File: src/rtl/interval_timer_ctrl.sv
// interval_timer_ctrl: command-driven interval timer sequencer.
// Accepts {limit, periodic} commands over a valid/ready handshake in IDLE.
// In RUN it counts 0..limit, then emits a one-cycle tick, and either
// reloads (periodic) or returns to IDLE (one-shot). stop_i aborts silently.
// Optional build macro INTERVAL_TIMER_PRESCALE_EN slows the count step to
// once every PRESCALE cycles; ports and state encoding are unchanged.
module interval_timer_ctrl #(
  parameter int CNT_W    = 3,
  parameter int PRESCALE = 4
) (
  input  logic             clk,
  input  logic             reset_i,
  input  logic             cmd_valid_i,
  output logic             cmd_ready_o,
  input  logic [CNT_W-1:0] cmd_limit_i,
  input  logic             cmd_periodic_i,
  input  logic             stop_i,
  output logic [CNT_W-1:0] count_o,
  output logic             busy_o,
  output logic             tick_o
);

  typedef enum logic {IDLE = 1'b0, RUN = 1'b1} state_t;

  // Reject parameter values the datapath cannot represent.
  if (CNT_W < 1) begin : g_bad_cnt_w
    $error("CNT_W must be at least 1");
  end
  if (PRESCALE < 2) begin : g_bad_prescale
    $error("PRESCALE must be at least 2");
  end

  state_t           state_reg, state_next;
  logic [CNT_W-1:0] count_reg, count_next;
  logic [CNT_W-1:0] limit_reg, limit_next;
  logic             per_reg, per_next;
  logic             tick_reg, tick_next;
  logic             accept;
  logic             step;
  logic             terminal;

  assign accept   = cmd_valid_i && (state_reg == IDLE);
  // Stop has priority over reaching the terminal count.
  assign terminal = (state_reg == RUN) && !stop_i && step && (count_reg == limit_reg);

`ifdef INTERVAL_TIMER_PRESCALE_EN
  localparam int PW = $clog2(PRESCALE);
  localparam logic [PW-1:0] PRE_LAST = PW'(PRESCALE - 1);

  logic [PW-1:0] pre_reg, pre_next;

  // The strobe fires on the last cycle of each PRESCALE-long window, so the
  // first step lands PRESCALE cycles after entering RUN.
  assign step = (pre_reg == PRE_LAST);

  // Prescale counter runs only while staying in RUN; otherwise it clears.
  always_comb begin
    pre_next = '0;
    if (state_reg == RUN && state_next == RUN && !stop_i) begin
      pre_next = (pre_reg == PRE_LAST) ? '0 : pre_reg + 1'b1;
    end
  end

  // Prescale counter register.
  always_ff @(posedge clk or posedge reset_i) begin
    if (reset_i) pre_reg <= '0;
    else         pre_reg <= pre_next;
  end
`else
  assign step = 1'b1;
`endif

  // State and datapath registers.
  always_ff @(posedge clk or posedge reset_i) begin
    if (reset_i) begin
      state_reg <= IDLE;
      count_reg <= '0;
      limit_reg <= '0;
      per_reg   <= 1'b0;
      tick_reg  <= 1'b0;
    end else begin
      state_reg <= state_next;
      count_reg <= count_next;
      limit_reg <= limit_next;
      per_reg   <= per_next;
      tick_reg  <= tick_next;
    end
  end

  // Next-state decision.
  always_comb begin
    state_next = state_reg;
    case (state_reg)
      IDLE: if (accept) state_next = RUN;
      RUN: begin
        if (stop_i)                     state_next = IDLE;
        else if (terminal && !per_reg)  state_next = IDLE;
      end
      default: state_next = IDLE;
    endcase
  end

  // Datapath updates and status decodes.
  always_comb begin
    count_next  = count_reg;
    limit_next  = limit_reg;
    per_next    = per_reg;
    tick_next   = 1'b0;
    cmd_ready_o = (state_reg == IDLE);
    busy_o      = (state_reg == RUN);
    if (accept) begin
      limit_next = cmd_limit_i;
      per_next   = cmd_periodic_i;
      count_next = '0;
    end else if (state_reg == RUN) begin
      if (stop_i) begin
        count_next = '0;
      end else if (terminal) begin
        // Terminal is detected by compare, so the adder never wraps.
        count_next = '0;
        tick_next  = 1'b1;
      end else if (step) begin
        count_next = count_reg + 1'b1;
      end
    end
  end

  assign count_o = count_reg;
  assign tick_o  = tick_reg;

endmodule

File: config.mk
export PLATFORM = ihp-sg13g2
export DESIGN_NAME = interval_timer_ctrl
export DESIGN_NICKNAME = d
export VERILOG_FILES = /design/src/rtl/interval_timer_ctrl.sv
export SDC_FILE = /design/constraint.sdc
export NUM_CORES = 1
export LEC_CHECK = 0
export BUFFER_PORTS_ARGS = -buffer_cell sg13g2_buf_1
export CORE_AREA = 25 25 88 91
export DETAILED_ROUTE_END_ITERATION = 16
export DIE_AREA = 0 0 113 116
export GPL_TIMING_DRIVEN = 0
export PLACE_DENSITY = 0.43
export SLEW_MARGIN = 20
export SYNTH_ARGS = -nofsm -noshare
export SYNTH_HDL_FRONTEND = slang
export SYNTH_SLANG_ARGS = --single-unit
File: constraint.sdc
create_clock -name clk -period 2.1 [get_ports clk]
set_clock_uncertainty 0.15 [all_clocks]
set_input_delay 0.105 -clock clk [delete_from_list [all_inputs] [get_ports clk]]
set_output_delay 0.105 -clock clk [all_outputs]
set_load 0.02 [all_outputs]
### Word-level counts from Yosys, hierarchy flattened

Cells that the tools add are included.

* reduce and logical (&&, ||, !) cells: 7
* add/subtract/negate cells: 1
* magnitude comparators: 0
* $mul: 0
* bitwise logic cells: 1
* div/mod/pow operators: 0
* muxes and demuxes: 12
* shifts and indexed selects: 0
* equality and inequality tests: 1

Operators with widths (count)
* 3-bit 2-to-1 mux: 4
* 1-bit 2-to-1 mux: 7
* 1-bit logical AND: 4
* 3-bit by 1-bit adder with 3-bit output (second input constant): 1
* 3-bit == test: 1
* 1-bit logical NOT: 2
* 1-bit one-hot mux with 2 select lines: 1
* 2-bit nonzero test: 1
* 1-bit NOT: 1

* bits in read-only memories: 0
* register bits: 9
* input bits: 8
* bits in latches: 0
* bits in writable memories: 0
* word-level logic and storage cells: 27
* memories: 0

### Logic depth before layout (Yosys ltp)

Gate-level depths: netlist of run 1.

* depth after elaboration: 7
* gate-level depth with buffers: 4
* depth with buffers taken out: 4

### Worst setup path before layout of run 1

Ideal clock, no wire load.

* kind: flip-flop to flip-flop
* from: register state_reg (netlist: busy_o)
* to: register count_reg[1] (netlist: count_o[1])
* library setup time: 0.128 ns
* arrival time: 0.742 ns
* cell stages (with the launch flop): 5
* period minus slack after synthesis: 1.020 ns
* path slack: 1.080 ns
* buffers on the path: 0
* path through: dfrbpq_1 > inv_1 > nor2_1 > nand3b_1 > a22oi_1

* elaborated cells between the ends (all ways): 9
* classes of those cells: mux: 4; bitwise: 1; reduce/logical: 4

RTL lines
* start, declared: RTL line 33 `state_t state_reg, state_next;`
* start signal, assigned: RTL line 82 `state_reg <= state_next;`
* 1-bit NOT *
* net cmd_ready_o: RTL line 14 `output logic cmd_ready_o,`
* 1-bit logical AND *: RTL line 42 `assign accept = cmd_valid_i && (state_reg == IDLE);`
* 3-bit 2-to-1 mux or 2-bit nonzero test (tied branches)
* end signal, assigned: RTL line 83 `count_reg <= count_next;`
* end, declared: RTL line 34 `logic [CNT_W-1:0] count_reg, count_next;`

The timed path passes the listed nets; every way through them passes the cells marked *. The select of a mux whose other input is x is not followed.
A chain may end at the register's enable or synchronous reset.

### Final worst setup path of run 1

* from: register count_reg[0] (netlist: count_o[0])
* to: register state_reg (netlist: busy_o)

* longest elaborated chain between the ends: 6

Ends and longest elaborated chain
* 3-bit == test: RTL line 44 `assign terminal = (state_reg == RUN) && !stop_i && step && (count_reg == limit_reg);`
* 1-bit logical AND: RTL line 44
* 1-bit logical AND: RTL line 97 `else if (terminal && !per_reg) state_next = IDLE;`
* 1-bit 2-to-1 mux: RTL line 97
* 1-bit 2-to-1 mux: RTL line 96 `if (stop_i) state_next = IDLE;`
* 1-bit one-hot mux with 2 select lines: RTL line 93 `case (state_reg)`
* net state_next: RTL line 33

The timed path passes the listed nets, and every way through them passes these cells.

==> impl_metrics.json, run 1 <==
{
  "outcome": "finished, final reports clean",
  "crit_fanout": 6,
  "numCtsBuffers": 3,
  "rsz0062_at_grt": "false",
  "switchingPower_mw": 0.129,
  "whs_ps": 20.8,
  "antenna_left": 0,
  "grt_pass1_wl_mm": 2.27,
  "avgSynthCellArea_um2": 19.9,
  "synth.distinct_cells": 13,
  "syn-cell-area_um2": 735,
  "cts_tree": "done",
  "hold_violations": 0,
  "clkTransAtPathRegs_ps": 50,
  "die-area_um2": 13100,
  "min_period_ps": 1060,
  "detailed_place_hpwl_mm": 1.23,
  "worst_slew_pin_slew_ps": 279,
  "rr_endpoint": "busy_o",
  "multi_input_area_um2": 272,
  "grt_pass1_vias": 321,
  "drv_fanout": 0,
  "core-area_um2": 4010,
  "viasPerCell": 5.59,
  "max-vdd-ir-drop_mv": 1.19,
  "finalSetupViolCount": 0,
  "drc": 0,
  "r2r-start": "count_o[0]",
  "htreeDepth": 1,
  "p_sw_share_pct": 25.2,
  "syn_inst": 37,
  "post-route-util_pct": 23.3,
  "seqPwrFrac_pct": 63.5,
  "powerDensity_nw_per_um2": 548,
  "pwr-share-comb_pct": 23.4,
  "max_cap_violations": 0,
  "slew_viol_final": 0,
  "gr-total-overflow": 0,
  "required_ps": 1990,
  "drt_iter0_markers": 16,
  "ff2ff_setup_slack_ps": 1040,
  "area_growth_pct": 27.2,
  "regArea_um2": 441,
  "syn_nets": 45,
  "cts_repair_resize_count": 0,
  "diodes": 0,
  "grt_util_all_layers_pct": 1.75,
  "arrival_ps": 950,
  "wire_per_inst_um": 26.1,
  "worstSetupPathType": "flop to flop",
  "end_kind": "flop",
  "fmax_mhz": 946,
  "timing.final.crit_share_pct": 50.3,
  "num_vias": 330,
  "ios": 14,
  "critical_path.startpoint_type": "flop",
  "clock-sinks": 9,
  "clock-root-buffer": "buf_2",
  "ys_seq_area_share_pct": 60.0,
  "clock_path_buffers": 2,
  "antenna_found_initial": 0,
  "dr.pass1.iters": 3,
  "p_leak_nw": 194,
  "relSlewSlack_pct": 88.9,
  "tns_ps": 0,
  "worstSkewPairLatency_ps": 160,
  "fillers": 289,
  "taps": 0,
  "yosys_warnings": 1,
  "layout-drive-gt1-share_pct": 5.08,
  "hold_path_class": "input pin to async pin",
  "synth_seq_cells": 9,
  "final_nets": 68,
  "grt_start_max_net_pins": 9,
  "io_buffers": 13,
  "p_int_mw": 0.383,
  "power_mw": 0.512,
  "die_y_um": 116,
  "rr_worst_depth": 4,
  "pwr-share-clk_pct": 13.1,
  "drt-total-wl_mm": 1.54,
  "start_util_pct": 18.3,
  "die_w_um": 113,
  "rows": 17,
  "place.gp.congestion": 0.488
}
[power by group through the flow]
| stage | Clock, mW | Sequential, mW | Combinational, mW |
|---|---|---|---|
| finish | 0.0670 | 0.325 | 0.120 |
| global route | 0.0767 | 0.330 | 0.132 |
| CTS | 0.0701 | 0.326 | 0.122 |
| detailed placement | 0 | 0.329 | 0.117 |
| global placement | 0 | 0.329 | 0.114 |
| floorplan | 0 | 0.334 | 0.0706 |
[worst max-delay path by stage]
| stage | start | end | slack [ps] | depth (start not counted) |
|---|---|---|---|---|
| floorplan | busy_o | count_o[1] | 1080 | 4 |
| global placement | count_o[1] | busy_o | 1070 | 4 |
| detailed placement | count_o[0] | busy_o | 1060 | 4 |
| CTS | count_o[0] | busy_o | 1040 | 4 |
| global route | count_o[0] | busy_o | 950 | 4 |
| finish | count_o[0] | busy_o | 1040 | 4 |
[placed cells by master, fill, tap and decap left out]
master and n:
nor2_1 2, dfrbpq_1 9, nand2_1 3, buf_1 14, o21ai_1 3, a22oi_1 1, dlygate4sd3_1 4, inv_1 5
nand2b_1 1, nand3b_1 1, xnor2_1 4, a21oi_1 1, nor2b_1 1, nand3_1 3, mux2_1 4, buf_2 3
[final cells by class]
class / count / share of cell area (%)
multi-input combinational: 24 / 29.1
clock buffer: 3 / 2.91
sequential: 9 / 47.2
clock inverter: 1 / 0.583
timing repair buffer: 18 / 17.9
inverter: 4 / 2.33
[cells in the mapped netlist]
library cell	instances	share of area (%)
a21oi_1	1	1.2
a22oi_1	1	1.5
dfrbpq_1	9	60
inv_1	4	3.0
mux2_1	4	9.9
nand2_1	3	3.0
nand2b_1	1	1.2
nand3_1	3	3.7
nand3b_1	1	1.7
nor2_1	2	2.0
nor2b_1	1	1.2
o21ai_1	3	3.7
xnor2_1	4	7.9
[timing repair]
item / in CTS / in global routing
setup endpoints to repair: 0 / 0
hold buffers: 4 / 0
hold endpoints to repair: 4 / 0
setup buffers: 0 / 0
[metrics by stage]
stage	instance area (µm²)	worst slack [ps]	std cells
final	934	1040	59
after detailed placement	836	1060	51
after CTS	934	1040	59
after floorplan	735	1080	37
after global routing	934	954	59
after global placement	829	1070	50
[per-layer routing]
metal | vias up | wire length [µm] | global-route usage [%] | part of all wire (%)
Metal5 | - | 0 | 0 | 0
Metal4 | 0 | 31 | 0 | 2.0
Metal3 | 8 | 661 | 2.60 | 43
Metal2 | 145 | 844 | 4.61 | 55
Metal1 | 177 | - | - | -
[cells by family (layout without fill, tap and decap cells)]
group                     Yosys count  in the layout  share of synthesized area (%)
and+or+nand+nor                    11             11                           12.8
DFF                                 9              9                           60.0
AOI/OAI and AO/OA                   5              5                           6.41
xor gates and xnor gates            4              4                           7.90
buffers and inverters               4             26                           2.96
muxes                               4              4                           9.88
[critical path: stages (launching register included)]
cell and delay (ps):
dfrbpq_1 250, xnor2_1 110, nand3_1 210, o21ai_1 140, nand2b_1 70
Note: power is estimated with default switching activity, not from simulation.
==> inputs of run 2 (changes only) <==
==> constraint.sdc (replaced) <==
create_clock -name clk -period 1 [get_ports clk]
set_clock_uncertainty 0.15 [all_clocks]
set_input_delay 0.05 -clock clk [delete_from_list [all_inputs] [get_ports clk]]
set_output_delay 0.05 -clock clk [all_outputs]
set_load 0.02 [all_outputs]
==> run 2 against run 1 <==
Effect of this change:
- first-iteration DRC count increased by 13%
- worst hold slack better by 32 ps
- wire length grew 0.39%
- non-clock buffer count increased by 8
- sequential power up 110%
- critical endpoint is now count_o[1]
- largest power group unchanged
==> impl_metrics.json, run 2 (same netlist as run 1, synthesis figures left out) <==
{
  "outcome": "finished, final reports clean",
  "place.gp.congestion": 0.488,
  "slew_viol_final": 0,
  "post-route-util_pct": 26.1,
  "crit_fanout": 8,
  "finalWorstSetupSlack_ps": 57.3,
  "die_y_um": 116,
  "clock-sinks": 9,
  "grt_pass1_wl_mm": 2.40,
  "hold_violations": 0,
  "viasPerCell": 5.22,
  "rows": 17,
  "post-place-ws_ps": -17.3,
  "arrival_ps": 770,
  "detailed_place_hpwl_mm": 1.17,
  "antenna_found_initial": 0,
  "fillers": 285,
  "tns_ps": 0,
  "cts_tree": "done",
  "taps": 0,
  "drc": 0,
  "critical_path.startpoint_type": "input pin",
  "max-vdd-ir-drop_mv": 2.63,
  "final_area_um2": 1050,
  "drt_iter0_markers": 18,
  "diodes": 0,
  "drt-total-wl_mm": 1.54,
  "relSlewSlack_pct": 90.8,
  "start_util_pct": 18.3,
  "p_leak_nw": 189,
  "worstSkewPairLatency_ps": 160,
  "grt_util_all_layers_pct": 1.81,
  "required_ps": 830,
  "finalSetupViolCount": 0,
  "antenna_left": 0,
  "grt_start_max_net_pins": 9,
  "htreeDepth": 1,
  "worst_slew_pin_slew_ps": 230,
  "worstSetupPathType": "input pin to async pin",
  "num_vias": 350,
  "rsz0062_at_grt": "true",
  "fmax_mhz": 1060,
  "wire_per_inst_um": 23.0,
  "ios": 14,
  "area_growth_pct": 42.2,
  "placedInstanceArea_um2": 838,
  "max_cap_violations": 0,
  "die_w_um": 113,
  "power_mw": 1.13,
  "end_kind": "async pin",
  "grt_pass1_vias": 365,
  "clkTransAtPathRegs_ps": 50,
  "numCtsBuffers": 3,
  "clock_path_buffers": 2,
  "layout-drive-gt1-share_pct": 14.9,
  "regArea_um2": 446,
  "powerDensity_nw_per_um2": 1080,
  "most-common-layout-cells": "buf_1, dlygate4sd3_1, dfrbpq_1",
  "final_common_cell": "buf_1",
  "min_period_ps": 943,
  "clock-root-buffer": "buf_2",
  "stdcell_count": 67,
  "dp_cells": 51,
  "drv_fanout": 0,
  "die-area_um2": 13100,
  "hold_path_class": "input pin to flop",
  "timing.final.crit_share_pct": 94.3,
  "io_buffers": 13,
  "multi_input_area_um2": 279,
  "whs_ps": 52.3,
  "core-area_um2": 4010,
  "dr.pass1.iters": 4,
  "gr-total-overflow": 0,
  "final_nets": 76
}
-- run 2: final timing paths --
kind	from	to	slack (ps)	cells after the start
max in group clk	count_o[2]	count_o[1]	70	5
min	cmd_valid_i	busy_o	50	4
max reg2reg	count_o[2]	count_o[1]	70	5
min reg2reg	count_o[2]	count_o[2]	180	2
min in group asynchronous	reset_i	tick_o	350	3
max	reset_i	count_o[1]	60	4
-- run 2: per-layer routing --
metal   vias to the layer above  global-route usage (%)  routed length, µm
Metal3                       10                    2.72                647
Metal2                      147                    4.71                859
Metal1                      193                       -                  -
Metal5                        -                       0                  0
Metal4                        0                       0                 36
-- run 2: layout make-up --
| type | count | share of cell area [%] |
|---|---|---|
| clock inverter | 1 | 0.521 |
| inverter | 4 | 2.26 |
| multi-input combinational | 24 | 26.7 |
| timing repair buffer | 26 | 25.2 |
| sequential | 9 | 42.7 |
| clock buffer | 3 | 2.60 |
-- run 2: critical path: stages --
cell and delay, ps:
dlygate4sd3_1 350, buf_1 70, inv_1 70, buf_1 230
-- run 2: power breakdown --
| group | internal, mW | switching (mW) |
|---|---|---|
| registers | 0.628 | 0.0561 |
| clock network | 0.0626 | 0.0807 |
| logic | 0.154 | 0.146 |
| total | 0.845 | 0.283 |
-- run 2: what timing repair did --
| action | CTS | global route |
|---|---|---|
| hold buffers | 8 | 0 |
| pin swaps | 1 | 1 |
| endpoints found under the setup margin | 1 | 9 |
| setup buffers | 2 | 2 |
| endpoints found under the hold margin | 9 | 0 |
| resized for setup | 0 | 6 |
